[config.mk]
export PLATFORM = asap7
export DESIGN_NAME = fetch_queue_unit_flat
export DESIGN_NICKNAME = d
export VERILOG_FILES = /design/src/rtl/fetch_queue_unit_if.sv /design/src/rtl/fetch_queue_unit.sv /design/src/flat_wrapper.sv
export SDC_FILE = /design/constraint.sdc
export NUM_CORES = 1
export LEC_CHECK = 0
export BUFFER_PORTS_ARGS = -buffer_cell BUFx2_ASAP7_75t_R
export CORE_UTILIZATION = 58
export CORNER = BC
export CTS_CLUSTER_DIAMETER = 5
export DETAILED_ROUTE_END_ITERATION = 7
export PLACE_DENSITY = 0.83
export SLEW_MARGIN = 0
export SYNTH_ARGS = -nofsm -noshare
export SYNTH_HDL_FRONTEND = slang
export SYNTH_SLANG_ARGS = --single-unit
[constraint.sdc]
# times in ps, capacitances in fF
create_clock -name clk -period 230 [get_ports clk]
set_input_delay 46 -clock clk [delete_from_list [all_inputs] [get_ports clk]]
set_output_delay 46 -clock clk [all_outputs]
set_load 10 [all_outputs]
[src/rtl/fetch_queue_unit_if.sv]
`default_nettype none
// ============================================================================
// Module   : fetch_queue_unit_if
// Brief    : Instruction-memory request/ack bus and decode valid/ready bus
//            of the fetch front end.
// Revision : 1.0 - initial release
// ============================================================================
interface fetch_queue_unit_if #(
   parameter int WIDTH = 16
);
   logic             imem_req;
   logic [WIDTH-1:0] imem_addr;
   logic             imem_ack;
   logic [WIDTH-1:0] imem_rdata;
   logic             dec_valid;
   logic [WIDTH-1:0] dec_instr;
   logic [WIDTH-1:0] dec_pc_inc;
   logic             dec_ready;

   // master = fetch unit; slave = instruction memory plus decode stage
   modport master (
      output imem_req, imem_addr, dec_valid, dec_instr, dec_pc_inc,
      input  imem_ack, imem_rdata, dec_ready
   );
   modport slave (
      input  imem_req, imem_addr, dec_valid, dec_instr, dec_pc_inc,
      output imem_ack, imem_rdata, dec_ready
   );
endinterface
`default_nettype wire

[src/rtl/fetch_queue_unit.sv]
`default_nettype none
// ============================================================================
// Module   : fetch_queue_unit
// Brief    : Fetch front end: one outstanding imem request, DEPTH-entry
//            instruction queue to decode, redirect flush and HALT parking.
//            Optional macro FETCH_PERF_EN builds the stall/flush counters.
// Revision : 1.0 - initial release
// ============================================================================
module fetch_queue_unit #(
   parameter int               WIDTH    = 16,
   parameter int               DEPTH    = 4,
   parameter logic [WIDTH-1:0] RESET_PC = '0,
   parameter logic [WIDTH-1:0] PC_STEP  = WIDTH'(2)
) (
   input  logic                 clk,
   input  logic                 rst,
   fetch_queue_unit_if.master   bus,
   input  logic                 redirect,
   input  logic [WIDTH-1:0]     redirect_pc,
   input  logic                 halt,
   output logic                 err,
   output logic [31:0]          perf_stall,
   output logic [31:0]          perf_flush
);

   localparam int                 c_ptr_w = $clog2(DEPTH);
   localparam int                 c_cnt_w = c_ptr_w + 1;
   localparam logic [c_cnt_w-1:0] c_depth = c_cnt_w'(DEPTH);

   typedef enum logic [2:0] {
      S_IDLE    = 3'd0,
      S_REQ     = 3'd1,
      S_WAIT    = 3'd2,
      S_DISCARD = 3'd3,
      S_HALT    = 3'd4
   } state_t;

   state_t             r_state;
   logic [WIDTH-1:0]   r_fetch_pc;
   logic [c_cnt_w-1:0] r_count;
   logic [c_ptr_w-1:0] r_wr_ptr;
   logic [c_ptr_w-1:0] r_rd_ptr;
   logic [WIDTH-1:0]   r_instr_q [DEPTH];
   logic [WIDTH-1:0]   r_pcinc_q [DEPTH];
   logic               r_err;

   logic               w_redirect;
   logic               w_req;
   logic               w_push;
   logic               w_pop;
   logic [WIDTH-1:0]   w_pc_next;

   // redirect outranks ack, pop and halt; it is ignored only in S_IDLE
   assign w_redirect = redirect & (r_state != S_IDLE);
   assign w_req      = (r_state == S_REQ) & (r_count < c_depth) & ~halt & ~redirect;
   assign w_push     = (r_state == S_WAIT) & bus.imem_ack & ~w_redirect;
   assign w_pop      = bus.dec_valid & bus.dec_ready & ~w_redirect;
   assign w_pc_next  = r_fetch_pc + PC_STEP;

   assign bus.imem_req   = w_req;
   assign bus.imem_addr  = r_fetch_pc;
   assign bus.dec_valid  = (r_count != '0);
   assign bus.dec_instr  = r_instr_q[r_rd_ptr];
   assign bus.dec_pc_inc = r_pcinc_q[r_rd_ptr];
   assign err            = r_err;

   always_ff @(posedge clk or negedge rst) begin
      if (!rst) begin
         r_state    <= S_IDLE;
         r_fetch_pc <= RESET_PC;
         r_count    <= '0;
         r_wr_ptr   <= '0;
         r_rd_ptr   <= '0;
         r_err      <= 1'b0;
         for (int i = 0; i < DEPTH; i++) begin
            r_instr_q[i] <= '0;
            r_pcinc_q[i] <= '0;
         end
      end else begin
         if (w_redirect) begin
            r_count    <= '0;
            r_wr_ptr   <= '0;
            r_rd_ptr   <= '0;
            r_fetch_pc <= {redirect_pc[WIDTH-1:1], 1'b0};
            if (redirect_pc[0]) begin
               r_err <= 1'b1;
            end
         end else begin
            if (w_push) begin
               r_instr_q[r_wr_ptr] <= bus.imem_rdata;
               r_pcinc_q[r_wr_ptr] <= w_pc_next;
               r_wr_ptr            <= r_wr_ptr + c_ptr_w'(1);
               r_fetch_pc          <= w_pc_next;
            end
            if (w_pop) begin
               r_rd_ptr <= r_rd_ptr + c_ptr_w'(1);
            end
            case ({w_push, w_pop})
               2'b10:   r_count <= r_count + c_cnt_w'(1);
               2'b01:   r_count <= r_count - c_cnt_w'(1);
               default: r_count <= r_count;
            endcase
         end

         case (r_state)
            S_IDLE: r_state <= S_REQ;
            S_REQ: begin
               if (w_redirect)  r_state <= S_REQ;
               else if (w_req)  r_state <= S_WAIT;
               else if (halt)   r_state <= S_HALT;
            end
            S_WAIT: begin
               // a redirect without the ack leaves one stale return to drop
               if (w_redirect)        r_state <= bus.imem_ack ? S_REQ : S_DISCARD;
               else if (bus.imem_ack) r_state <= halt ? S_HALT : S_REQ;
            end
            S_DISCARD: begin
               if (bus.imem_ack) r_state <= S_REQ;
            end
            S_HALT: begin
               if (w_redirect) r_state <= S_REQ;
            end
            default: r_state <= S_IDLE;
         endcase
      end
   end

`ifdef FETCH_PERF_EN
   logic [31:0] r_perf_stall;
   logic [31:0] r_perf_flush;

   always_ff @(posedge clk or negedge rst) begin
      if (!rst) begin
         r_perf_stall <= '0;
         r_perf_flush <= '0;
      end else begin
         if (bus.dec_ready & ~bus.dec_valid) begin
            r_perf_stall <= r_perf_stall + 32'd1;
         end
         if (w_redirect) begin
            r_perf_flush <= r_perf_flush + 32'd1;
         end
      end
   end

   assign perf_stall = r_perf_stall;
   assign perf_flush = r_perf_flush;
`else
   assign perf_stall = '0;
   assign perf_flush = '0;
`endif

endmodule
`default_nettype wire

[src/flat_wrapper.sv]
// flat-port wrapper written by rule: the top's interface ports become plain ports
module fetch_queue_unit_flat 
#(
   parameter int               WIDTH    = 16,
   parameter int               DEPTH    = 4,
   parameter logic [WIDTH-1:0] RESET_PC = '0,
   parameter logic [WIDTH-1:0] PC_STEP  = WIDTH'(2)
)
  (clk, rst, redirect, redirect_pc, halt, err, perf_stall, perf_flush, bus_imem_req, bus_imem_addr, bus_dec_valid, bus_dec_instr, bus_dec_pc_inc, bus_imem_ack, bus_imem_rdata, bus_dec_ready);
  fetch_queue_unit_if #(.WIDTH(WIDTH)) bus_i ();
  input  logic clk;
  input  logic rst;
  input  logic redirect;
  input  logic [WIDTH-1:0] redirect_pc;
  input  logic halt;
  output logic err;
  output logic [31:0] perf_stall;
  output logic [31:0] perf_flush;
  output wire logic [$bits(bus_i.imem_req)-1:0] bus_imem_req;
  output wire logic [$bits(bus_i.imem_addr)-1:0] bus_imem_addr;
  output wire logic [$bits(bus_i.dec_valid)-1:0] bus_dec_valid;
  output wire logic [$bits(bus_i.dec_instr)-1:0] bus_dec_instr;
  output wire logic [$bits(bus_i.dec_pc_inc)-1:0] bus_dec_pc_inc;
  input wire logic [$bits(bus_i.imem_ack)-1:0] bus_imem_ack;
  input wire logic [$bits(bus_i.imem_rdata)-1:0] bus_imem_rdata;
  input wire logic [$bits(bus_i.dec_ready)-1:0] bus_dec_ready;
  assign bus_imem_req = bus_i.imem_req;
  assign bus_imem_addr = bus_i.imem_addr;
  assign bus_dec_valid = bus_i.dec_valid;
  assign bus_dec_instr = bus_i.dec_instr;
  assign bus_dec_pc_inc = bus_i.dec_pc_inc;
  assign bus_i.imem_ack = bus_imem_ack;
  assign bus_i.imem_rdata = bus_imem_rdata;
  assign bus_i.dec_ready = bus_dec_ready;
  fetch_queue_unit #(.WIDTH(WIDTH), .DEPTH(DEPTH), .RESET_PC(RESET_PC), .PC_STEP(PC_STEP)) u_core (.clk(clk), .rst(rst), .bus(bus_i), .redirect(redirect), .redirect_pc(redirect_pc), .halt(halt), .err(err), .perf_stall(perf_stall), .perf_flush(perf_flush));
endmodule
# --- Yosys cells after proc, flatten, opt, wreduce, memory -nomap -nowiden ---
# Index checks and enable logic that the tools add are counted.
op_classes:
  add_sub_neg: 5
  n_lt_le_gt_ge: 4
  eq_ne: 10
  mux: 28
  n_bitwise: 13
  n_reduce_logical: 10
op_table:
  columns: ["operator", "count"]
  rows:
  - ["bitwise mux 64 bit", 2]
  - ["two-way mux 16 bit", 7]
  - ["binary-select mux 16 bit (select 2 bit)", 2]
  - ["demux 16 bit (select 2 bit)", 1]
  - ["two-way mux 3 bit", 9]
  - ["adder 16 x 2 -> 16 bit, second input constant", 1]
  - ["one-hot mux 3 bit (5 select lines)", 1]
  - ["two-way mux 2 bit", 5]
  - ["nonzero test 3 bit", 3]
  - ["AND 1 bit", 8]
  - ["equality test 3 x 2 -> 1 bit, second input constant", 2]
  - ["greater-or-equal comparator 3 bit, second input constant", 2]
  - ["NOT 2 -> 3 bit", 2]
  - ["one-hot mux 3 bit (2 select lines)", 1]
  - ["adder 2 x 1 -> 2 bit, second input constant", 2]
  - ["!= test 4 x 3 -> 1 bit, second input constant", 1]
  - ["AND reduction 2 bit", 2]
  - ["AND reduction 4 bit", 1]
  - ["nonzero test 2 bit", 2]
  - ["adder 3 x 1 -> 3 bit, second input constant", 1]
  - ["equality test 3 x 1 -> 1 bit, second input constant", 1]
  - ["equality test 3 bit, second input constant", 1]
  - ["zero test 3 bit", 1]
  - ["< comparator 3 x 1 -> 1 bit, second input constant", 1]
  - ["9 further kinds", 11]
word_totals:
  ff_bits: 155
  input_bits: 38
  out_inout_bits: 115
  word_cells: 84

# --- Logic depth before layout (Yosys ltp) ---
# Gate-level depths: netlist of the first run.
logic_depth:
  ltp_word: 7
  depth_mapped: 8
  depth_no_buf: 5

# --- Worst setup path after synthesis of the first run ---
# No wires, ideal clock.
synth_timing:
  kind: "register to register"
  startpoint: "reg u_core.r_state[1]"
  endpoint: "reg u_core.r_pcinc_q[25] in the netlist's numbering"
  setup_ps: 14.8
  arrival_ps: 204.6
  path_slack_ps: 10.7
  stages_incl_launch_ff: 7
  n_path_buf: 2
  cell_sequence: "DFFASRHQNx1 -> INVx1 -> AND4x1 -> AND4x1 -> BUFx2 -> BUFx3 -> AO21x1"
synth_via:
  elab_chain_cells: 5
  word_cells_on_any_way: 7
  cone_classes: "eq/ne: 1; bitwise: 4; reduce/logical: 2"
synth_rtl:
  columns: ["element", "line_no", "text"]
  rows:
  - ["start: declaration", "fetch_queue_unit.sv:38", "state_t r_state;"]
  - ["start signal: assignment", "fetch_queue_unit.sv:114", "if (w_redirect) r_state <= bus.imem_ack ? S_REQ : S_DISCARD;"]
  - ["start signal: assignment", "fetch_queue_unit.sv:115", "else if (bus.imem_ack) r_state <= halt ? S_HALT : S_REQ;"]
  - ["nonzero test 3 bit", "fetch_queue_unit.sv:54", "assign w_redirect = redirect & (r_state != S_IDLE);"]
  - ["AND 1 bit", "fetch_queue_unit.sv:54", null]
  - ["NOT 1 bit (no line)", null, null]
  - ["AND 1 bit", "fetch_queue_unit.sv:56", "assign w_push = (r_state == S_WAIT) & bus.imem_ack & ~w_redirect;"]
  - ["AND reduction 2 bit (no line) (*)", null, null]
  - ["end signal: indexed assignment", "fetch_queue_unit.sv:91", "r_pcinc_q[r_wr_ptr] <= w_pc_next;"]
  - ["end: declaration", "fetch_queue_unit.sv:44", "logic [WIDTH-1:0] r_pcinc_q [DEPTH];"]
# Every way passes the cells marked *; elsewhere a longest branch is shown, timed or not.
# A chain may end at the register's enable or synchronous reset.

# --- Final worst setup path of the first run ---
layout_timing:
  startpoint: "reg u_core.r_rd_ptr[0]"
  endpoint: "out bus_dec_pc_inc[6]"
layout_via:
  elab_chain_cells: 4
layout_rtl:
  columns: ["element", "line_no", "text"]
  rows:
  - ["start: declaration", "fetch_queue_unit.sv:42", "logic [c_ptr_w-1:0] r_rd_ptr;"]
  - ["start signal: assignment", "fetch_queue_unit.sv:96", "r_rd_ptr <= r_rd_ptr + c_ptr_w'(1);"]
  - ["NOT 2 -> 3 bit (not written as such)", "fetch_queue_unit.sv:64", "assign bus.dec_pc_inc = r_pcinc_q[r_rd_ptr];"]
  - ["binary-select mux 16 bit (select 2 bit)", "fetch_queue_unit.sv:64", null]
  - ["two-way mux 16 bit (not written as such) (2 in series)", "fetch_queue_unit.sv:64", null]
  - ["end: declaration", "flat_wrapper.sv:23", "output wire logic [$bits(bus_i.dec_pc_inc)-1:0] bus_dec_pc_inc;"]
# Every way passes these cells. The select of a mux whose other input is x is not followed.

==> flow_metrics.env, run 1 <==
export IMPL_nFillCells=1065
export IMPL_yosys_area_share_simple_pct=19.30
export IMPL_die_area_um2=271.9
export IMPL_p_leak_nw=84.67
export IMPL_totalWireLength_um=2565
export IMPL_die_h_um=16.49
export IMPL_worstPathRequired_ps=184
export IMPL_grt_ovfl_total=0
export IMPL_peakVddDrop_v=0.01165
export IMPL_r2r_end="u_core.r_instr_q[22]"
export IMPL_track_usage_pct=11.59
export IMPL_fin_crit_sh_pct=116.4
export IMPL_synth_compound_area_share_pct=20.24
export IMPL_wl_m3_um=1289
export IMPL_wl_m4_um=365
export IMPL_rows=53
export IMPL_synth_async_reset_ratio_pct=100.0
export IMPL_synth_xor_area_share_pct=2.670
export IMPL_postRouteAntennaNets=0
export IMPL_cp_cell_sequence="BUFx6f > BUFx24 > NAND2x1 > OA211x2 > AO21x1 > BUFx6f"
export IMPL_holdPathEnd="u_core.r_instr_q[25]"
export IMPL_syn_area_per_cell_um2=0.1331
export IMPL_hold_path_startpoint="bus_imem_rdata[9]"
export IMPL_powerDensity_nw_per_um2=37740
export IMPL_synth_ff_type="DFFASRHQNx1"
export IMPL_endpoint_kind="primary output"
export IMPL_crit_type="flop to primary output"
export IMPL_synth_seq_cells=150
export IMPL_cts_buffers=17
export IMPL_wl_m2_um=819
export IMPL_cpPeakStageDelay_ps=42
export IMPL_arrival_ps=222
export IMPL_syn_to_final_growth_pct=20.85
export IMPL_rr_startpoint="u_core.r_state[0]"
export IMPL_place_gp_congestion=0.5612
export IMPL_maxCapViolCount=0
export IMPL_drive_gt1_share_pct=30.61
export IMPL_hold_class="input port to flop"
export IMPL_reg2reg_depth=7
export IMPL_status="complete, but fails checks"
export IMPL_final_nets=1225
export IMPL_core_area_um2=206.3
export IMPL_cpMostUsedCell="BUFx6f"
export IMPL_dieWidth_um=16.49
export IMPL_synth_area_um2=121.8
export IMPL_fin_ws_ps=-37.72
export IMPL_yosysWarnings=1
export IMPL_seq_area_frac_synth_pct=46.69
export IMPL_diodes=0
export IMPL_fmax_mhz=3735
export IMPL_vias_per_cell=6.784
export IMPL_rsz0062_at_grt="yes"
export IMPL_drtIter0Drc=269
export IMPL_htreeDepth=4
export IMPL_worstSkewPairLatency_ps=61
export IMPL_initial_core_util_pct=59.03
export IMPL_post_route_min_period_ps=267.7
export IMPL_synthCells=915
export IMPL_total_power_w=0.005555
export IMPL_vias=8853
export IMPL_slew_viol_final=0
export IMPL_ios=153
export IMPL_tns_ps=-1090
export IMPL_setup_violations=32
export IMPL_utilization_pct=71.34
export IMPL_dpl_cell_area_um2=135.3
export IMPL_port_buffers=86
export IMPL_clk_pin_slew_ps=12
export IMPL_grt_pass1_wl_um=4019
export IMPL_grt_pass1_vias=8216
export IMPL_worst_setup_path_start_kind="flop"
export IMPL_cts_buffer_depth=2
export IMPL_route_detailed_drc=0
export IMPL_r2r_setup_slack_ps=7
export IMPL_drt_pass1_iter_count=6
export IMPL_crit_fanout=19
export IMPL_yosysUniqueCellTypes=32
export IMPL_worstMarginPinSlew_ps=144.7
export IMPL_synthAdderAreaFrac_pct=0
export IMPL_synth_comb_area_leader="compound AO/OA/AOI/OAI gates"
export IMPL_dpl_hpwl_um=1631
export IMPL_startpoint="u_core.r_rd_ptr[0]"
export IMPL_drt_wirelength_per_cell_um=1.966
export IMPL_whs_path_depth=2
export IMPL_crit_path_top_delay_cell="DFFASRHQNx1"
export IMPL_grt_max_degree=48
export IMPL_slew_headroom_pct=54.77
export IMPL_final_area_um2=147.2
export IMPL_cts_sinks=150
export IMPL_worst_clock_skew_ps=3.802
export IMPL_root_buffer="BUFx4"
export IMPL_cts_tree="built"
export IMPL_hold_viol=0
export IMPL_violations="setup timing"
-- per-layer routing --
| layer | up-vias | part of all wire [%] | GRT usage [%] |
|---|---|---|---|
| M1 | 3231 | - | - |
| M2 | 4729 | 32 | 26.67 |
| M3 | 783 | 50 | 24.08 |
| M4 | 110 | 14 | 3.107 |
| M5 | 0 | 3.6 | 3.039 |
| M6 | 0 | 0 | 0 |
| M7 | - | 0 | 0 |
-- cell usage after synthesis, types with 9 or more instances --
cell         count  area [µm²]
DFFASRHQNx1    150       56.86
OR3x1           17       1.487
AND2x2          74       6.474
BUFx2          118       8.602
OA21x2          20       2.041
NAND2x1         40       3.499
AO21x1         195       17.06
INVx1           93       4.068
NOR2x1          91       7.961
OA211x2         36       4.199
OR2x2            9      0.7873
XNOR2x2         16       2.566
-- logic make-up after synthesis --
kind of cell | count (synthesis)
AND/OR/NAND/NOR | 262
buffers and inverters | 219
flip-flops | 150
XOR/XNOR | 20
AO/OA/AOI/OAI | 262
other | 2
-- stage by stage --
| stage | instances | worst slack, ps | hold slack [ps] |
|---|---|---|---|
| 2_1_floorplan | 1129 | 10.67 | 29.10 |
| 3_3_place_gp | 1229 | 14.96 | 46.42 |
| 3_5_place_dp | 1229 | 14.47 | 47.15 |
| 4_1_cts | 1295 | -35.27 | 0.1975 |
| 5_1_grt | 1305 | -43.09 | 0.04542 |
| 6_report | 1305 | -37.72 | 2.788 |
-- critical path, delay by kind of cell (launching register included) --
kind | cells | cell delay, ps
and+or+nand+nor | 1 | 7
buffers and inverters | 3 | 58
AOI/OAI and AO/OA | 2 | 45
DFF | 1 | 42
-- sequential cells by signal, indices dropped and copies added, names as in the netlist --
register / count
u_core.r_count: 3
u_core.err: 1
u_core.r_state: 3
u_core.r_pcinc_q: 60
u_core.r_rd_ptr: 2
u_core.r_wr_ptr: 2
u_core.bus.imem_addr: 15
u_core.r_instr_q: 64
-- worst max-delay path by stage --
stage	to
2_1_floorplan	u_core.r_pcinc_q[25]
3_3_place_gp	bus_dec_pc_inc[9]
3_5_place_dp	bus_dec_pc_inc[9]
4_1_cts	bus_dec_instr[6]
5_1_grt	bus_dec_instr[6]
6_report	bus_dec_pc_inc[6]
-- power by group --
part           leakage [nW]  internal (W)  switching, W  total (W)
Combinational          62.8       0.00144       0.00196    0.00340
Clock                  4.34      0.000519      0.000380   0.000900
Sequential             17.5       0.00112      0.000134    0.00125
-- area by class of cell --
cell class | instances | area, µm² | area share (%)
well taps | 106 | 3.091 | 2.100
clock buffers | 24 | 4.287 | 2.912
flip-flops and latches | 150 | 56.86 | 38.63
inverters | 93 | 4.097 | 2.784
clock inverters | 7 | 0.5540 | 0.3764
tie cells | 216 | 9.448 | 6.419
repair buffers | 165 | 17.39 | 11.82
multi-input cells | 544 | 51.45 | 34.96
-- repair_timing --
item	in CTS	in global routing
gates cloned	6	0
hold buffers	12	6
endpoints found under the hold margin	12	8
gates resized for setup	104	1
setup buffers	17	7
endpoints found under the setup margin	32	34
pin swaps	1	3
-- cell usage in the layout, fill, tap and decap left out, types with 4 or more instances in the layout --
cell           n
AO21x1       195
DFFASRHQNx1  150
TIEHIx1      150
INVx1         91
NOR2x1        91
AND2x2        74
BUFx2         74
TIELOx1       66
BUFx6f        44
BUFx3         42
NAND2x1       40
OA211x2       36
OA21x2        20
BUFx10        19
OR3x1         16
XNOR2x2       16
OR2x2          9
OAI21x1        7
AND3x1         7
OR4x1          6
AND4x1         4
OR4x2          4
INVx3          4
BUFx8          4
No activity file was read; power rests on OpenSTA's default activity.
==> run 2: changes to the inputs <==
--- a/config.mk
+++ b/config.mk
@@ -6,6 +6,7 @@
 export NUM_CORES = 1
 export LEC_CHECK = 0
 export BUFFER_PORTS_ARGS = -buffer_cell BUFx2_ASAP7_75t_R
+export CORE_ASPECT_RATIO = 0.75
 export CORE_UTILIZATION = 58
 export CORNER = BC
 export CTS_CLUSTER_DIAMETER = 5
==> run 2 against run 1 <==
The run still ends with setup timing unresolved; clock skew up 0.63 ps; clock power is 3.0% higher; largest power group unchanged; cell count shrank 0.31%; routed wire length rose by 1.8%; non-clock buffer count grew 9; sequential share of layout area decreased by 0.36 points; die area up 0.23%; sequential power is essentially flat; worst setup slack worse by 3.4 ps; largest cell class unchanged; global-route usage up 0.18 points; combinational power grew 3%; maximum frequency decreased by 1.3%; critical path type unchanged.
==> flow_metrics.env, run 2 (synthesis gave the netlist of run 1 again) <==
export IMPL_drtIter0Drc=257
export IMPL_cts_buffers=17
export IMPL_htreeDepth=4
export IMPL_syn_to_final_growth_pct=21.98
export IMPL_clk_pin_slew_ps=13
export IMPL_drt_pass1_iter_count=4
export IMPL_drt_wirelength_per_cell_um=2.008
export IMPL_port_buffers=86
export IMPL_cts_tree="built"
export IMPL_core_area_um2=207.2
export IMPL_cpMostUsedCell="BUFx6f"
export IMPL_wl_m3_um=1273
export IMPL_ios=153
export IMPL_worst_setup_path_start_kind="flop"
export IMPL_wl_m2_um=870
export IMPL_slew_headroom_pct=59.54
export IMPL_final_common_cell="AO21x1"
export IMPL_hold_class="input port to asynchronous set/reset pin"
export IMPL_p_sw_share_pct=44.96
export IMPL_cpPeakStageDelay_ps=42
export IMPL_powerDensity_nw_per_um2=38190
export IMPL_grt_max_degree=42
export IMPL_fin_ws_ps=-41.11
export IMPL_grt_pass1_wl_um=4110
export IMPL_crit_path_top_delay_cell="DFFASRHQNx1"
export IMPL_r2r_setup_slack_ps=4
export IMPL_violations="setup timing"
export IMPL_worstMarginPinSlew_ps=129.5
export IMPL_worst_clock_skew_ps=4.430
export IMPL_final_nets=1234
export IMPL_switching_power_w=0.002551
export IMPL_endpoint_kind="primary output"
export IMPL_wl_m4_um=367
export IMPL_crit_type="flop to primary output"
export IMPL_utilization_pct=71.68
export IMPL_track_usage_pct=11.78
export IMPL_grt_pass1_vias=8203
export IMPL_hold_viol=0
export IMPL_grt_ovfl_total=0
export IMPL_p_seq_share_pct=22.2
export IMPL_setup_violations=32
export IMPL_largest_reg_flops=64
export IMPL_peakVddDrop_v=0.02304
export IMPL_regMostFlops="u_core.r_instr_q"
export IMPL_p_leak_nw=86.47
export IMPL_dpl_hpwl_um=1647
export IMPL_cts_sinks=150
export IMPL_pwr_share_clk_pct=16.3
export IMPL_cp_cell_sequence="BUFx6f > BUFx12f > NAND2x1 > OA211x2 > AO21x1 > BUFx6f"
export IMPL_slew_viol_final=0
export IMPL_cts_buffer_depth=2
export IMPL_arrival_ps=225
export IMPL_dieWidth_um=18.73
export IMPL_diodes=0
export IMPL_pwr_share_comb_pct=61.5
export IMPL_drive_gt1_share_pct=31.27
export IMPL_tns_ps=-1148
export IMPL_fin_crit_sh_pct=117.9
export IMPL_dpl_cell_area_um2=134.9
export IMPL_power_internal_w=0.003122
export IMPL_final_cell_mix="AO21x1 (195), DFFASRHQNx1 (150), TIEHIx1 (150)"
export IMPL_crit_fanout=21
export IMPL_vias=8934
export IMPL_fmax_mhz=3689
export IMPL_final_area_um2=148.6
export IMPL_worstPathRequired_ps=184
export IMPL_die_h_um=14.55
export IMPL_initial_core_util_pct=58.77
export IMPL_status="complete, but fails checks"
export IMPL_nFillCells=1004
export IMPL_die_area_um2=272.5
export IMPL_root_buffer="BUFx4"
export IMPL_worstSkewPairLatency_ps=63
export IMPL_postRouteAntennaNets=0
export IMPL_post_route_min_period_ps=271.1
export IMPL_maxCapViolCount=0
export IMPL_totalWireLength_um=2612
export IMPL_rows=46
export IMPL_route_detailed_drc=0
export IMPL_rsz0062_at_grt="yes"
export IMPL_place_gp_congestion=0.5707
export IMPL_vias_per_cell=6.867
[run 2: layout make-up]
| class | instances | area, µm² | share of cell area [%] |
|---|---|---|---|
| multi-input combinational | 544 | 51.51 | 34.67 |
| clock buffer | 20 | 3.893 | 2.620 |
| sequential | 150 | 56.86 | 38.28 |
| clock inverter | 12 | 1.531 | 1.031 |
| tap | 92 | 2.683 | 1.806 |
| tie | 216 | 9.448 | 6.360 |
| timing repair buffer | 174 | 18.53 | 12.47 |
| inverter | 93 | 4.097 | 2.758 |
[run 2: final timing paths]
check                                          end                    start  depth (start not counted)
max reg2reg                   u_core.r_pcinc_q[47]  u_core.bus.imem_addr[4]                          5
min                        u_core.bus.imem_addr[3]                      rst                          2
max in group asynchronous     u_core.r_instr_q[32]                      rst                          3
min reg2reg                             u_core.err               u_core.err                          2
min in group clk              u_core.r_instr_q[30]       bus_imem_rdata[14]                          2
max                              bus_dec_instr[14]       u_core.r_rd_ptr[0]                          6
[run 2: what timing repair did]
item	4_1_cts	5_1_grt
endpoints found under the setup margin	32	37
hold endpoints to repair	37	7
hold buffers	19	5
gates cloned	7	1
setup buffers	8	11
resized for setup	107	4
pin swaps	1	0
[run 2: critical path, delay by kind of cell (launching register included)]
family	cells	cell delay, ps
AND/OR/NAND/NOR	1	8
flip-flops	1	42
AO/OA/AOI/OAI	2	45
buffers and inverters	3	56
[run 2: metal layers]
layer	global-route usage [%]	part of all wire, %	vias up
M7	0	0	-
M6	0	0	0
M5	3.016	3.8	0
M4	3.109	14	129
M3	23.48	49	780
M2	28.26	33	4775
M1	-	-	3250
[run 2: power by group through the flow]
stage               clock network, W  registers, W  logic [W]
floorplan                          0       0.00125    0.00241
global placement                   0       0.00128    0.00286
detailed placement                 0       0.00128    0.00287
CTS                         0.000928       0.00126    0.00341
global route                0.000961       0.00127    0.00359
finish                      0.000927       0.00126    0.00349
[run 2: metrics by stage]
stage,std cells,setup WS [ps],hold slack (ps),total power (W)
floorplan,1129,10.67,29.10,0.003668
global placement,1219,12.31,46.27,0.004132
detailed placement,1219,11.94,46.30,0.004146
CTS,1285,-36.32,0.4268,0.005599
global route,1301,-45.55,0.3566,0.005814
finish,1301,-41.11,1.518,0.005673
==> run 3: changes to the inputs <==
--- a/config.mk
+++ b/config.mk
@@ -7,11 +7,11 @@
 export LEC_CHECK = 0
 export BUFFER_PORTS_ARGS = -buffer_cell BUFx2_ASAP7_75t_R
 export CORE_ASPECT_RATIO = 0.75
-export CORE_UTILIZATION = 58
+export CORE_UTILIZATION = 52
 export CORNER = BC
 export CTS_CLUSTER_DIAMETER = 5
 export DETAILED_ROUTE_END_ITERATION = 7
-export PLACE_DENSITY = 0.83
+export PLACE_DENSITY = 0.78
 export SLEW_MARGIN = 0
 export SYNTH_ARGS = -nofsm -noshare
 export SYNTH_HDL_FRONTEND = slang
==> constraint.sdc (replaced) <==
# times in ps, capacitances in fF
create_clock -name clk -period 227 [get_ports clk]
set_input_delay 45.4 -clock clk [delete_from_list [all_inputs] [get_ports clk]]
set_output_delay 45.4 -clock clk [all_outputs]
set_load 10 [all_outputs]
==> run 3 against run 2 <==
The run still ends with setup timing unresolved; count of clock-buffer cells in the layout rose by 3; global-route usage fell by 1.9 points; first-iteration DRC count rose by 1.9%; flip-flop and latch count did not move.
==> flow_metrics.env, run 3 (synthesis gave the netlist of run 1 again) <==
export IMPL_rsz0062_at_grt="yes"
export IMPL_cts_sinks=150
export IMPL_dpl_cell_area_um2=134.8
export IMPL_final_nets=1220
export IMPL_switching_power_w=0.002502
export IMPL_drtIter0Drc=262
export IMPL_final_cell_mix="AO21x1 (194), DFFASRHQNx1 (150), TIEHIx1 (150)"
export IMPL_worstMarginPinSlew_ps=113.9
export IMPL_p_leak_nw=82.01
export IMPL_hold_class="input port to asynchronous set/reset pin"
export IMPL_grt_pass1_vias=7992
export IMPL_track_usage_pct=9.874
export IMPL_worst_setup_path_start_kind="flop"
export IMPL_drt_wirelength_per_cell_um=1.856
export IMPL_largest_reg_flops=64
export IMPL_r2r_setup_slack_ps=7
export IMPL_endpoint_kind="primary output"
export IMPL_postRouteAntennaNets=0
export IMPL_r2r_end="u_core.bus.imem_addr[7]"
export IMPL_cts_buffer_depth=2
export IMPL_p_sw_share_pct=45.07
export IMPL_violations="setup timing"
export IMPL_vias_per_cell=6.680
export IMPL_fin_crit_sh_pct=121.5
export IMPL_grt_use_m4_pct=2.948
export IMPL_grt_pass1_wl_um=3859
export IMPL_total_power_w=0.005551
export IMPL_rows=48
export IMPL_maxCapViolCount=0
export IMPL_fmax_mhz=3627
export IMPL_dp_cells=1222
export IMPL_route_detailed_drc=0
export IMPL_pwr_share_comb_pct=60.5
export IMPL_slew_viol_final=0
export IMPL_clk_pin_slew_ps=14
export IMPL_grt_ovfl_total=0
export IMPL_die_h_um=15.25
export IMPL_root_buffer="BUFx4"
export IMPL_gr_max_usage_layer="M2"
export IMPL_worst_clock_skew_ps=4.548
export IMPL_drt_pass1_iter_count=4
export IMPL_p_seq_share_pct=22.8
export IMPL_vias=8624
export IMPL_arrival_ps=230
export IMPL_stdcell_count=1291
export IMPL_grt_max_degree=63
export IMPL_dp_slack_ps=11.54
export IMPL_htreeDepth=4
export IMPL_final_common_cell="AO21x1"
export IMPL_utilization_pct=63.80
export IMPL_diodes=0
export IMPL_regMostFlops="u_core.r_instr_q"
export IMPL_powerDensity_nw_per_um2=38140
export IMPL_rr_startpoint="u_core.bus.imem_addr[4]"
export IMPL_dpl_hpwl_um=1618
export IMPL_status="complete, but fails checks"
export IMPL_power_internal_w=0.003049
export IMPL_die_area_um2=300.0
export IMPL_place_gp_congestion=0.5555
export IMPL_worstSkewPairLatency_ps=63
export IMPL_totalWireLength_um=2396
export IMPL_crit_type="flop to primary output"
export IMPL_port_buffers=86
export IMPL_hold_viol=0
export IMPL_use_m3_pct=19.33
export IMPL_crit_fanout=30
export IMPL_cts_buffers=17
export IMPL_post_route_min_period_ps=275.7
export IMPL_core_area_um2=228.1
export IMPL_slew_headroom_pct=64.41
export IMPL_syn_to_final_growth_pct=19.51
export IMPL_pwr_share_clk_pct=16.7
export IMPL_setup_violations=32
export IMPL_drive_gt1_share_pct=30.54
export IMPL_initial_core_util_pct=53.38
export IMPL_fin_ws_ps=-48.74
export IMPL_final_area_um2=145.6
export IMPL_reg2reg_depth=6
export IMPL_ios=153
export IMPL_dieWidth_um=19.67
export IMPL_cts_tree="built"
export IMPL_grt_use_m2_pct=23.23
export IMPL_worstPathRequired_ps=182
export IMPL_peakVddDrop_v=0.008600
run 3: cell types whose count changed in the layout (fill, tap and decap cells not counted), moves of 2 or more:
cell          before  now
BUFx16f            3    0
BUFx2             77   84
NAND2x1           40   38
NAND2x2            0    2
BUFx3             45   35
CKINVDCx5p33       2    0
run 3: critical path, cell delays in order (launching register included):
cell,delay (ps)
DFFASRHQNx1,42
BUFx6f,20
BUFx12f,18
NAND2x1,8
OA211x2,26
AO21x1,20
BUFx6f,18
run 3: repair_timing:
action                                 in CTS  in global routing
setup endpoints to repair                  33                 34
setup buffers                               6                  3
hold buffers                               24                  4
endpoints found under the hold margin      47                  4
pin swaps                                   0                  0
resized for setup                         100                  5
run 3: through the flow:
stage                     setup TNS [ps]  hold WS [ps]
final                              -1221         3.937
after global routing               -1473         3.595
after CTS                          -1200        0.7200
after detailed placement               0         46.36
after global placement                 0         45.84
after floorplan                        0         28.50
run 3: how the worst max path moves through the flow:
stage                     slack (ps)                     from                      end  cells past startpoint
after floorplan                    8        u_core.r_state[1]     u_core.r_pcinc_q[25]                      6
after global placement            12  u_core.bus.imem_addr[4]  u_core.bus.imem_addr[7]                      6
after detailed placement          12  u_core.bus.imem_addr[4]  u_core.bus.imem_addr[7]                      6
after CTS                        -42       u_core.r_rd_ptr[0]       bus_dec_pc_inc[15]                      6
after global routing             -51       u_core.r_rd_ptr[0]        bus_dec_instr[11]                      6
final                            -49       u_core.r_rd_ptr[0]        bus_dec_pc_inc[2]                      6
run 3: cell type report:
type	count	area (µm²)
sequential	150	56.86
clock buffer	23	4.170
clock inverter	9	0.7873
tie	216	9.448
inverter	93	4.082
multi-input combinational	544	51.58
tap	96	2.799
timing repair buffer	160	15.82
fill	1205	82.60
run 3: layer usage:
metal | vias to the layer above | routed length (µm)
M1 | 3223 | -
M3 | 626 | 1142
M5 | 0 | 109
M2 | 4645 | 850
M4 | 130 | 294
M6 | 0 | 0
M7 | - | 0
run 3: power groups by stage:
stage / clock network (W) / registers (W) / logic, W
after floorplan: 0 / 0.00127 / 0.00245
after global routing: 0.000969 / 0.00128 / 0.00346
after global placement: 0 / 0.00129 / 0.00292
after CTS: 0.000936 / 0.00127 / 0.00334
after detailed placement: 0 / 0.00129 / 0.00293
final: 0.000928 / 0.00127 / 0.00336
